### config.mk
export PLATFORM = asap7
export DESIGN_NAME = qq_shift_pq
export DESIGN_NICKNAME = d
export VERILOG_FILES = /design/src/rtl/qq_pkg.sv /design/src/rtl/qq_prio_cmp.sv /design/src/rtl/qq_shift_pq.sv
export SDC_FILE = /design/constraint.sdc
export NUM_CORES = 1
export LEC_CHECK = 0
export BUFFER_PORTS_ARGS = -buffer_cell BUFx2_ASAP7_75t_R
export CORE_MARGIN = 1.2
export CORE_UTILIZATION = 45
export CORNER = TC
export DETAILED_ROUTE_END_ITERATION = 8
export SLEW_MARGIN = 5
export SYNTH_ARGS = -nofsm -noshare
export SYNTH_HDL_FRONTEND = slang
export SYNTH_SLANG_ARGS = --single-unit
### constraint.sdc
# times in ps, capacitances in fF
create_clock -name clk -period 695 [get_ports clk]
set_clock_uncertainty 5 [all_clocks]
set_input_delay 34.75 -clock clk [delete_from_list [all_inputs] [get_ports clk]]
set_output_delay 34.75 -clock clk [all_outputs]
set_load 2 [all_outputs]
### src/rtl/qq_pkg.sv
// Shared constants and helpers for the quick-queue priority blocks.
// Ordering-mode encodings and the empty-slot key fill used by every level.
package qq_pkg;

    localparam int QQ_MIN_FIRST = 0;
    localparam int QQ_MAX_FIRST = 1;

    // Fill bit for an empty slot's key: all ones sorts last in min mode, all zeros in max mode.
    function automatic logic sentinel(input int max_first);
        return (max_first == QQ_MAX_FIRST) ? 1'b0 : 1'b1;
    endfunction

endpackage

### src/rtl/qq_prio_cmp.sv
// Combinational "new entry precedes stored entry" compare for one queue slot.
// Strict compare, so an equal key never precedes and lands after existing equals.
module qq_prio_cmp
    import qq_pkg::*;
#(
    parameter int KW        = 8,
    parameter int MAX_FIRST = QQ_MIN_FIRST
) (
    input  logic [KW-1:0] i_new_key,
    input  logic [KW-1:0] i_stored_key,
    output logic          o_precedes
);

    logic w_lt;
    logic w_gt;

    assign w_lt       = (i_new_key < i_stored_key);
    assign w_gt       = (i_new_key > i_stored_key);
    assign o_precedes = (MAX_FIRST == QQ_MAX_FIRST) ? w_gt : w_lt;

endmodule

### src/rtl/qq_shift_pq.sv
// D-entry sorted shift-register priority queue with single-cycle enqueue,
// dequeue and replace; head entry and status are registered outputs.
module qq_shift_pq
    import qq_pkg::*;
#(
    parameter int   KW        = 8,
    parameter int   PW        = 8,
    parameter int   D         = 4,
    parameter int   MAX_FIRST = QQ_MIN_FIRST,
    localparam int  CW        = $clog2(D + 1)
) (
    input  logic          clk,
    input  logic          rst,
    input  logic          enq_i,
    input  logic [KW-1:0] key_i,
    input  logic [PW-1:0] data_i,
    input  logic          deq_i,
    output logic [KW-1:0] key_o,
    output logic [PW-1:0] data_o,
    output logic          empty,
    output logic          full,
    output logic [CW-1:0] count,
    output logic          ovf_o,
    output logic          udf_o
);

    typedef struct packed {
        logic          valid;
        logic [KW-1:0] key;
        logic [PW-1:0] payload;
    } entry_t;

    localparam logic [KW-1:0] SENT_KEY    = {KW{sentinel(MAX_FIRST)}};
    localparam entry_t        EMPTY_ENTRY = '{valid: 1'b0, key: SENT_KEY, payload: '0};

    entry_t        r_ent [D];
    logic [CW-1:0] r_count;
    logic          r_empty;
    logic          r_full;
    logic          r_ovf;
    logic          r_udf;

    entry_t        w_new;
    entry_t        w_base [D];
    entry_t        w_ins  [D];
    entry_t        w_nxt  [D];
    logic [D-1:0]  w_prec;
    logic [D-1:0]  w_stay;
    logic [CW-1:0] w_count_nxt;
    logic          w_do_deq;
    logic          w_do_enq;
    logic          w_ovf;
    logic          w_udf;

    assign w_do_deq = deq_i & ~r_empty;
    assign w_do_enq = enq_i & (~r_full | w_do_deq);
    assign w_ovf    = enq_i & r_full & ~deq_i;
    assign w_udf    = deq_i & r_empty;

    always_comb begin
        w_new         = EMPTY_ENTRY;
        w_new.valid   = 1'b1;
        w_new.key     = key_i;
        w_new.payload = data_i;
    end

    // A replace is pop-then-insert: the insertion search runs on the already-popped array.
    always_comb begin
        for (int unsigned i = 0; i < D - 1; i++) begin
            w_base[i] = w_do_deq ? r_ent[i + 1] : r_ent[i];
        end
        w_base[D-1] = w_do_deq ? EMPTY_ENTRY : r_ent[D-1];
    end

    for (genvar g = 0; g < D; g++) begin : g_cmp
        qq_prio_cmp #(
            .KW       (KW),
            .MAX_FIRST(MAX_FIRST)
        ) u_cmp (
            .i_new_key   (key_i),
            .i_stored_key(w_base[g].key),
            .o_precedes  (w_prec[g])
        );
        assign w_stay[g] = w_base[g].valid & ~w_prec[g];
    end

    // w_stay is a thermometer: ones below the insertion point, zeros at and above it.
    always_comb begin
        w_ins[0] = w_stay[0] ? w_base[0] : w_new;
        for (int unsigned i = 1; i < D; i++) begin
            if (w_stay[i]) begin
                w_ins[i] = w_base[i];
            end else if (w_stay[i - 1]) begin
                w_ins[i] = w_new;
            end else begin
                w_ins[i] = w_base[i - 1];
            end
        end
    end

    always_comb begin
        for (int unsigned i = 0; i < D; i++) begin
            w_nxt[i] = w_do_enq ? w_ins[i] : w_base[i];
        end
    end

    always_comb begin
        w_count_nxt = r_count;
        case ({w_do_enq, w_do_deq})
            2'b10:   w_count_nxt = r_count + CW'(1);
            2'b01:   w_count_nxt = r_count - CW'(1);
            default: w_count_nxt = r_count;
        endcase
    end

    always_ff @(posedge clk) begin
        if (!rst) begin
            for (int unsigned i = 0; i < D; i++) begin
                r_ent[i] <= EMPTY_ENTRY;
            end
            r_count <= '0;
            r_empty <= 1'b1;
            r_full  <= 1'b0;
            r_ovf   <= 1'b0;
            r_udf   <= 1'b0;
        end else begin
            for (int unsigned i = 0; i < D; i++) begin
                r_ent[i] <= w_nxt[i];
            end
            r_count <= w_count_nxt;
            r_empty <= (w_count_nxt == '0);
            r_full  <= (w_count_nxt == CW'(D));
            r_ovf   <= w_ovf;
            r_udf   <= w_udf;
        end
    end

    assign key_o  = r_ent[0].key;
    assign data_o = r_ent[0].payload;
    assign empty  = r_empty;
    assign full   = r_full;
    assign count  = r_count;
    assign ovf_o  = r_ovf;
    assign udf_o  = r_udf;

endmodule

## Word level (Yosys, flattened, before mapping)

Memories as Yosys holds them, arrays and structs flattened.
Cells that the tools add are included.

- Add/sub/neg operators: 2
- Bitwise gates (word level): 21
- Magnitude comparators: 4
- Reductions and logical operators: 1
- Mux-type cells: 22
- Equal/unequal tests: 3

Operator list:

| kind | count |
|---|---|
| 2-to-1 mux 17 bit | 19 |
| < comparator 8 bit | 4 |
| AND 1 bit | 9 |
| NOT 1 bit | 7 |
| case mux 3 bit (2 select lines) | 1 |
| bitwise OR 1 bit | 5 |
| adder 3 x 1 -> 3 bit (second input constant) | 1 |
| == test 3 bit (second input constant) | 1 |
| zero test 3 bit | 1 |
| subtractor 3 x 1 -> 3 bit (second input constant) | 1 |
| == test 2 x 1 -> 1 bit (second input constant) | 1 |
| == test 2 bit (second input constant) | 1 |
| 2-to-1 mux 1 bit | 2 |

- Output and inout bits: 23
- Memories: 1
- Input bits: 20
- Bits in registers: 7
- RAM bits: 68
- Logic and storage cells: 59

Memories:

| memory | words | width | rd ports | clocked after memory_dff | wr ports | RTL line | text |
|---|---|---|---|---|---|---|---|
| r_ent | 4 | 17 | 4 | 0 | 4 | qq_shift_pq.sv:36 | `entry_t r_ent [D];` |

## Logic depth before layout (Yosys ltp)

Gate-level depths: netlist (run 1).

- Depth after elaboration: 10
- Depth in mapped cells: 12
- Gate-level depth less buffers: 8

## Hierarchy

Synthesis (run 1) repeated with hierarchy kept, for this count alone.

- Cell total of the unflattened synthesis: 682
- Area, all modules: 79.869 um^2

By module, submodules not included:

| module | times used | cells an instance | seq. area each (um^2) | area an instance (um^2) |
|---|---|---|---|---|
| qq_shift_pq | 1 | 570 | 21.870 | 66.922 |
| qq_prio_cmp | 4 | 28 | 0.000 | 3.237 |

## Worst setup path after synthesis (run 1)

OpenSTA, ideal clock, no wires.

- Kind: flip-flop to flip-flop
- From: register r_empty (netlist: empty)
- To: memory r_ent[0][47] in the netlist's numbering
- Cell stages (with the launch flop): 12
- Required time: 669.2 ps
- Arrival time: 364.3 ps
- Path slack: 304.9 ps
- Period minus slack after synthesis: 390.1 ps
- Cell sequence: DFFHQNx1 BUFx3 AND3x1 AO21x1 OA211x2 AND4x1 AO21x1 BUFx6f NOR3x1 BUFx6f OA211x2 AOI21x1

RTL lines:

| what | RTL line | text |
|---|---|---|
| start, declared | qq_shift_pq.sv:38 | `logic r_empty;` |
| start signal, assigned | qq_shift_pq.sv:131 | `r_empty <= (w_count_nxt == '0);` |
| end, declared | qq_shift_pq.sv:36 |  |

==> impl_metrics.py, run 1 <==
metrics = {
    "sta": {
        "tns_ps": 0,
        "rsz0062_at_grt": "no",
        "worst_pin_slew_ps": 249,
        "max_freq_ghz": 1.70,
        "slew_violations": 0,
        "fin_ws_ps": 106,
        "fin_crit_ps": 589,
        "slew_headroom": 0.222,
        "hold_viol_final": 0,
        "fin_crit_sh": 0.848,
        "setup-violations-final": 0,
    },
    "logic_synthesis": {
        "synth_warnings": 1,
        "yosysUniqueCellTypes": 38,
        "ys_ff_latch": 75,
        "avgSynthCellArea_um2": 0.122,
        "synth-seq-area-share": 0.287,
        "synthesis.nets": 642,
        "synthArstFlopShare": 0,
        "syn-instance-count": 622,
        "synthFlopType": "DFFHQNx1",
        "synth_area_um2": 76.2,
    },
    "global_routing": {
        "grt-ovfl-total": 0,
        "grt_usage": 0.0771,
        "grt_pass1_wl_um": 2430,
        "grt_max_degree": 64,
        "grt_pass1_vias": 4789,
    },
    "final_layout": {
        "syn_to_final_growth_pct": 2.55,
        "antenna_cells": 0,
        "num-fill-cells": 869,
        "multi_input_area_um2": 46.3,
        "drive_above_1_share": 0.321,
        "nNetsFinal": 628,
        "regArea_um2": 21.9,
    },
    "power": {
        "p_per_area_nw_per_um2": 6210,
        "switching_share": 0.369,
        "internal_power_mw": 0.306,
        "p_seq_frac": 0.370,
        "vdd_drop_max_mv": 1.39,
        "power.switching_mw": 0.179,
        "p_clk_frac": 0.200,
        "leakagePower_nw": 68.7,
        "p_comb_frac": 0.430,
    },
    "job": {
        "maxCapViolations": 0,
    },
    "route": {
        "first_pass_iters": 4,
        "drt_iter0_drc": 124,
        "vias": 5487,
        "drc": 0,
        "vias_per_cell": 7.76,
        "wl_per_cell_um": 2.16,
        "ant_nets": 0,
        "drt_wl_total_um": 1530,
    },
    "worst_hold_path": {
        "holdPathStages": 3,
        "hold_class": "input pin to flop",
    },
    "floorplanning": {
        "die_y_um": 15.4,
        "die_x_um": 15.4,
        "pin_count": 43,
        "dieArea_um2": 238,
        "start_util": 0.463,
        "rows": 47,
        "core_um2": 164,
    },
    "run_status": {
        "status": "completed",
    },
    "cts": {
        "post-cts-setup-buffers": 0,
        "clk_latency_ps": 64,
        "cts_root_buffer": "BUFx4",
        "numClockSinks": 75,
        "hold_buffers": 1,
        "numCtsBuffers": 9,
        "cts_tree": "built",
        "clk_pin_slew_ps": 25,
        "htree_num_levels": 3,
        "cts.path.max_buffers": 2,
        "cts-resized-gates": 0,
    },
    "worst_setup_path": {
        "slowest_delay_ps": 109,
        "crit_type": "flop to flop",
        "worst_setup_path_start_kind": "flop",
        "cp-end-kind": "flop",
        "crit_required_ps": 748,
        "worstPathArrival_ps": 643,
        "path_max_fanout": 63,
        "cp_slowest_cell": "NAND2x2",
        "cp_cell_sequence": "NAND2x2 > AO21x1 > XNOR2x2 > AND5x1 > AO22x2 > NOR2x2 > AND2x2 > OR3x1",
        "r2r.worst_path.cells": 8,
    },
    "placement": {
        "dp_slack_ps": 124,
        "dpl.hpwl_um": 1070,
        "place_congestion": 0.576,
        "io_buffer_count": 42,
    },
}
[cell usage after synthesis (3+ instances only)]
master	count	area, um2
OA211x2	39	4.55
AOI21x1	13	1.52
AND3x1	50	4.37
AO22x1	3	0.394
NOR2x1	28	2.45
OR3x1	13	1.14
NOR3x1	13	2.08
XOR2x2	9	1.44
AOI211x1	14	2.45
OAI21x1	15	1.75
MAJx2	5	0.656
BUFx6f	11	1.60
DFFHQNx1	75	21.9
BUFx3	15	1.31
INVx1	37	1.62
AND2x2	38	3.32
OR2x2	3	0.262
XNOR2x2	4	0.642
NAND2x1	42	3.67
AO21x2	5	0.510
BUFx2	44	3.21
AO21x1	76	6.65
AO32x1	13	1.52
AOI22x1	10	1.46
AND4x1	7	0.714
OA21x2	21	2.14
[cell usage in the layout, fill, tap and decap left out, types with 14 or more instances in the layout]
master,count
AND3x1,50
NAND2x1,42
DFFHQNx1,75
OAI21x1,15
OA211x2,39
BUFx2,44
AO21x1,76
AOI211x1,14
OA21x2,21
INVx1,37
NOR2x1,28
AND2x2,38
[power groups by stage]
stage               Clock, mW  Combinational (mW)  Sequential (mW)
detailed placement          0               0.208            0.185
global placement            0               0.206            0.185
global route            0.103               0.220            0.181
finish                 0.0972               0.209            0.179
floorplan                   0               0.199            0.182
CTS                    0.0987               0.209            0.179
[area by class of cell]
class                           count  area share
Sequential cell                    75       0.280
Multi-Input combinational cell    438       0.593
Tap cell                           94      0.0351
Timing Repair Buffer               47      0.0453
Clock inverter                      2     0.00187
Inverter                           37      0.0207
Clock buffer                       14      0.0239
[stage by stage]
| step | area (um2) | cells | utilization | hold slack, ps | total power [mW] |
|---|---|---|---|---|---|
| 2_1_floorplan | 76.2 | 622 | - | 32.5 | 0.381 |
| 3_3_place_gp | 76.0 | 690 | 0.462 | 53.6 | 0.391 |
| 3_5_place_dp | 76.0 | 690 | 0.462 | 54.1 | 0.392 |
| 4_1_cts | 78.1 | 707 | 0.475 | 3.51 | 0.486 |
| 5_1_grt | 78.1 | 707 | 0.475 | 2.79 | 0.503 |
| 6_report | 78.1 | 707 | 0.475 | 5.39 | 0.486 |
[per-layer routing]
layer  GRT usage  wire length [um]
M3         0.135               658
M6             0                 0
M7             0                 0
M5        0.0220                38
M4        0.0166               106
M2         0.203               723
[registers in the layout, indices dropped and copies added, names as in the netlist]
name and flops:
full 1, r_ent 68, ovf_o 1, empty 1, count 3, udf_o 1
[final timing paths]
kind / start / end / slack (ps)
setup / recovery: empty / r_ent[0][8] / 106
setup reg to reg: empty / r_ent[0][8] / 106
hold / removal: enq_i / ovf_o / 5
hold reg to reg: r_ent[0][61] / r_ent[0][61] / 54
[critical path, delay by kind of cell (launching register included)]
kind	cells	cell delay (ps)
xor gates and xnor gates	1	32
AOI/OAI and AO/OA	2	138
DFF	1	64
and+or+nand+nor	5	318
[cell families after synthesis]
| group | count (synthesis) | synth area share |
|---|---|---|
| compound gates | 219 | 0.324 |
| simple gates | 201 | 0.248 |
| buf+inv | 109 | 0.105 |
| flops | 75 | 0.287 |
| xor+xnor | 13 | 0.0274 |
| fa+ha+maj | 5 | 0.00861 |
(Power assumes the default switching activity.)
==> run 2: changes to the inputs <==
PLACE_DENSITY = 0.67   (was default)
clock period = 510 ps   (was 695 ps; I/O delays follow)
==> impl_metrics.py, run 2 (same netlist as run 1, synthesis figures left out) <==
metrics = {
    "cts": {
        "htree_num_levels": 3,
        "numClockSinks": 75,
        "post-cts-setup-buffers": 0,
        "numCtsBuffers": 9,
        "cts.path.max_buffers": 2,
        "clk_latency_ps": 66,
        "hold_buffers": 10,
        "cts-resized-gates": 0,
        "clk_pin_slew_ps": 28,
        "cts_tree": "built",
        "cts_root_buffer": "BUFx4",
    },
    "worst_setup_path": {
        "r2r.worst_path.cells": 10,
        "worst_setup_path_start_kind": "flop",
        "crit_family": "compound AO/OA/AOI/OAI gates",
        "worstPathArrival_ps": 501,
        "crit_type": "flop to flop",
        "crit_required_ps": 556,
        "slowest_delay_ps": 68,
        "rrSetupSlack_ps": 55,
        "cp-end-kind": "flop",
        "critPathLaunch": "empty",
        "critical_path_depth": 10,
        "endpoint": "r_ent[0][20]",
        "rr_startpoint": "empty",
        "cp_cell_sequence": "NAND2x2 > BUFx10 > AO21x1 > XNOR2x2 > AND5x1 > AO22x2 > BUFx3 > NAND2x1 > OA211x2 > AOI211x1",
        "cp_slowest_cell": "DFFHQNx1",
        "path_buf_inv": 2,
        "path_max_fanout": 74,
        "rr_endpoint": "r_ent[0][20]",
    },
    "placement": {
        "io_buffer_count": 42,
        "place_inst": 696,
        "place_congestion": 0.585,
        "dpl.hpwl_um": 1070,
    },
    "power": {
        "leakagePower_nw": 70.4,
        "finalPower_mw": 0.661,
        "p_per_area_nw_per_um2": 8310,
        "vdd_drop_max_mv": 2.08,
    },
    "final_layout": {
        "antenna_cells": 0,
        "mostFrequentLayoutCells": "AO21x1, DFFHQNx1, BUFx2",
        "nNetsFinal": 643,
        "syn_to_final_growth_pct": 4.44,
        "drive_above_1_share": 0.338,
        "max_flop_register": "r_ent",
        "final_util": 0.484,
        "num-fill-cells": 850,
        "layout_commonest_cell": "AO21x1",
        "largest_register_ffs": 68,
        "instances_no_fill": 722,
    },
    "sta": {
        "max_freq_ghz": 2.20,
        "slew_violations": 0,
        "setup-violations-final": 0,
        "rsz0062_at_grt": "no",
        "fin_crit_ps": 455,
        "tns_ps": 0,
        "hold_viol_final": 0,
        "slew_headroom": 0.463,
        "fin_crit_sh": 0.893,
        "worst_hold_slack_ps": 10.9,
        "worst_pin_slew_ps": 172,
    },
    "route": {
        "drt_wl_total_um": 1490,
        "drt_iter0_drc": 153,
        "drc": 0,
        "wl_per_cell_um": 2.07,
        "vias_per_cell": 7.72,
        "routed-wl-m3_um": 692,
        "ant_nets": 0,
        "wl_m2_um": 637,
        "wl_m4_um": 117,
        "topRoutingLayerUsed": "M5",
        "vias": 5577,
        "first_pass_iters": 4,
    },
    "global_routing": {
        "grt_pass1_wl_um": 2410,
        "grt-ovfl-total": 0,
        "grt_pass1_vias": 4897,
        "grt_usage": 0.0760,
        "grt_max_degree": 75,
    },
    "floorplanning": {
        "die_x_um": 15.4,
        "core_um2": 164,
        "pin_count": 43,
        "rows": 47,
        "start_util": 0.463,
        "dieArea_um2": 238,
        "die_y_um": 15.4,
    },
    "worst_hold_path": {
        "hold_class": "input pin to flop",
    },
    "job": {
        "maxCapViolations": 0,
    },
    "run_status": {
        "status": "completed",
    },
}
[run 2: changes by cell type in the layout (fill, tap and decap cells not counted), sizes merged]
cell	change
INV	+3
BUF	+11
CKINVDC	+1
[run 2: stage by stage]
| step | setup slack (ps) | cell area [um2] |
|---|---|---|
| floorplan | 120 | 76.2 |
| global placement | 77.0 | 76.7 |
| detailed placement | 72.1 | 76.7 |
| CTS | 73.9 | 79.6 |
| global route | 48.4 | 79.6 |
| finish | 54.6 | 79.6 |
[run 2: power by group]
part / switching, mW / internal [mW] / leakage (nW)
Sequential: 0.0239 / 0.221 / 16.6
Combinational: 0.157 / 0.132 / 51.4
Clock: 0.0696 / 0.0575 / 2.42
[run 2: worst reg2reg max path: stages, from the launching register on]
cell	delay [ps]
DFFHQNx1	68
NAND2x2	23
BUFx10	35
AO21x1	75
XNOR2x2	33
AND5x1	39
AO22x2	29
BUFx3	52
NAND2x1	26
OA211x2	40
AOI211x1	15
[run 2: cell type report]
cell class | instances | area (um2) | area share
Sequential cell | 75 | 21.9 | 0.275
Clock inverter | 6 | 0.744 | 0.00934
Multi-Input combinational cell | 438 | 46.3 | 0.582
Tap cell | 94 | 2.74 | 0.0344
Clock buffer | 10 | 1.36 | 0.0170
Timing Repair Buffer | 62 | 4.90 | 0.0616
Inverter | 37 | 1.62 | 0.0203
[run 2: worst min path at each step]
stage                   from            to  cells past startpoint
floorplan              enq_i         ovf_o                      1
global placement       enq_i         ovf_o                      2
detailed placement     enq_i         ovf_o                      2
CTS                 key_i[0]  r_ent[0][59]                      4
global route           enq_i         ovf_o                      4
finish                 enq_i         ovf_o                      4
[run 2: layer usage]
| layer | track usage | vias up |
|---|---|---|
| M1 | - | 2193 |
| M2 | 0.186 | 3032 |
| M3 | 0.142 | 316 |
| M4 | 0.0159 | 36 |
| M5 | 0.0260 | 0 |
| M6 | 0 | 0 |
| M7 | 0 | - |
==> run 3: changes to the inputs <==
BUFFER_PORTS_ARGS = -buffer_cell BUFx4_ASAP7_75t_R   (was -buffer_cell BUFx2_ASAP7_75t_R)
==> impl_metrics.py, run 3 (same netlist as run 1, synthesis figures left out) <==
metrics = {
    "cts": {
        "clk_pin_slew_ps": 27,
        "cts-resized-gates": 0,
        "post-cts-setup-buffers": 0,
        "numCtsBuffers": 9,
        "cts_root_buffer": "BUFx4",
        "hold_buffers": 3,
        "cts.path.max_buffers": 2,
        "clk_latency_ps": 66,
        "numClockSinks": 75,
        "htree_num_levels": 3,
        "cts_tree": "built",
    },
    "worst_setup_path": {
        "cp-end-kind": "flop",
        "rrSetupSlack_ps": 61,
        "crit_type": "flop to flop",
        "critPathLaunch": "empty",
        "worstPathArrival_ps": 495,
        "path_common_cell": "AO21x1",
        "path_buf_inv": 1,
        "cp_cell_sequence": "NAND2x2 > BUFx3 > AO21x1 > XOR2x2 > AND4x1 > AO21x1 > NOR3x1 > OA211x2 > AOI21x1",
        "cp_slowest_cell": "OA211x2",
        "slowest_delay_ps": 68,
        "path_max_fanout": 27,
        "rr_startpoint": "empty",
        "critical_path_depth": 9,
        "crit_family": "compound AO/OA/AOI/OAI gates",
        "worst_setup_path_start_kind": "flop",
        "rr_endpoint": "r_ent[0][49]",
        "crit_required_ps": 557,
        "endpoint": "r_ent[0][49]",
        "r2r.worst_path.cells": 9,
    },
    "final_layout": {
        "regArea_um2": 21.9,
        "layout_commonest_cell": "AO21x1",
        "syn_to_final_growth_pct": 6.31,
        "final_util": 0.493,
        "fin_area_um2": 81.0,
        "multi_input_area_um2": 46.3,
        "max_flop_register": "r_ent",
        "instances_no_fill": 718,
        "mostFrequentLayoutCells": "AO21x1, DFFHQNx1, BUFx4",
        "drive_above_1_share": 0.333,
        "nNetsFinal": 639,
        "largest_register_ffs": 68,
        "antenna_cells": 0,
        "num-fill-cells": 839,
    },
    "route": {
        "drc": 0,
        "ant_nets": 0,
        "wl_per_cell_um": 2.07,
        "vias_per_cell": 7.66,
        "first_pass_iters": 4,
        "vias": 5498,
        "drt_wl_total_um": 1490,
        "drt_iter0_drc": 114,
    },
    "sta": {
        "max_freq_ghz": 2.23,
        "fin_crit_sh": 0.880,
        "worst_pin_slew_ps": 143,
        "worst_hold_slack_ps": 5.19,
        "tns_ps": 0,
        "slew_headroom": 0.554,
        "setup-violations-final": 0,
        "slew_violations": 0,
        "fin_crit_ps": 449,
        "fin_ws_ps": 61.4,
        "hold_viol_final": 0,
        "rsz0062_at_grt": "no",
    },
    "worst_hold_path": {
        "hold_class": "input pin to flop",
    },
    "run_status": {
        "status": "completed",
    },
    "floorplanning": {
        "rows": 47,
        "pin_count": 43,
        "start_util": 0.463,
        "die_y_um": 15.4,
        "core_um2": 164,
        "die_x_um": 15.4,
        "dieArea_um2": 238,
    },
    "global_routing": {
        "grt_usage": 0.0769,
        "grt-ovfl-total": 0,
        "grt_pass1_wl_um": 2440,
        "grt_max_degree": 62,
        "grt_pass1_vias": 4914,
    },
    "power": {
        "vdd_drop_max_mv": 2.85,
        "p_per_area_nw_per_um2": 8550,
        "finalPower_mw": 0.692,
        "leakagePower_nw": 73.8,
    },
    "placement": {
        "io_buffer_count": 42,
        "dp_slack_ps": 63.0,
        "place_area_um2": 78.0,
        "place_congestion": 0.582,
        "dpl.hpwl_um": 1090,
        "place_inst": 696,
    },
    "job": {
        "maxCapViolations": 0,
    },
}
run 3: changes by cell type in the layout (fill, tap and decap cells not counted), sizes merged:
cell  before  now
BUF       72   70
INV       42   40
run 3: layer usage:
layer,global-route usage,wire length [um],vias to the layer above
M7,0,0,-
M6,0,0,0
M5,0.0262,43,0
M4,0.0151,122,35
M3,0.142,680,311
M2,0.191,642,2967
M1,-,-,2185
run 3: final cells by class:
cell class                      instances  share of cell area
Sequential cell                        75               0.270
Inverter                               37              0.0200
Timing Repair Buffer                   58              0.0720
Tap cell                               94              0.0338
Multi-Input combinational cell        438               0.572
Clock inverter                          4             0.00738
Clock buffer                           12              0.0247
run 3: worst min-delay path by stage:
stage	startpoint	end	cells past startpoint
6_report	data_i[3]	r_ent[0][54]	3
5_1_grt	data_i[4]	r_ent[0][55]	3
4_1_cts	data_i[6]	r_ent[0][57]	3
3_5_place_dp	enq_i	ovf_o	2
3_3_place_gp	r_ent[0][61]	r_ent[0][61]	1
2_1_floorplan	enq_i	ovf_o	1
run 3: where the power goes:
group / switching, mW / leakage (nW) / internal [mW]
registers: 0.0240 / 16.6 / 0.221
clock network: 0.0698 / 3.29 / 0.0835
logic: 0.157 / 53.9 / 0.137
run 3: tightest hold or removal path, cell delays in order:
cell    delay (ps)
BUFx4           25
AO21x1          21
AO32x1          19
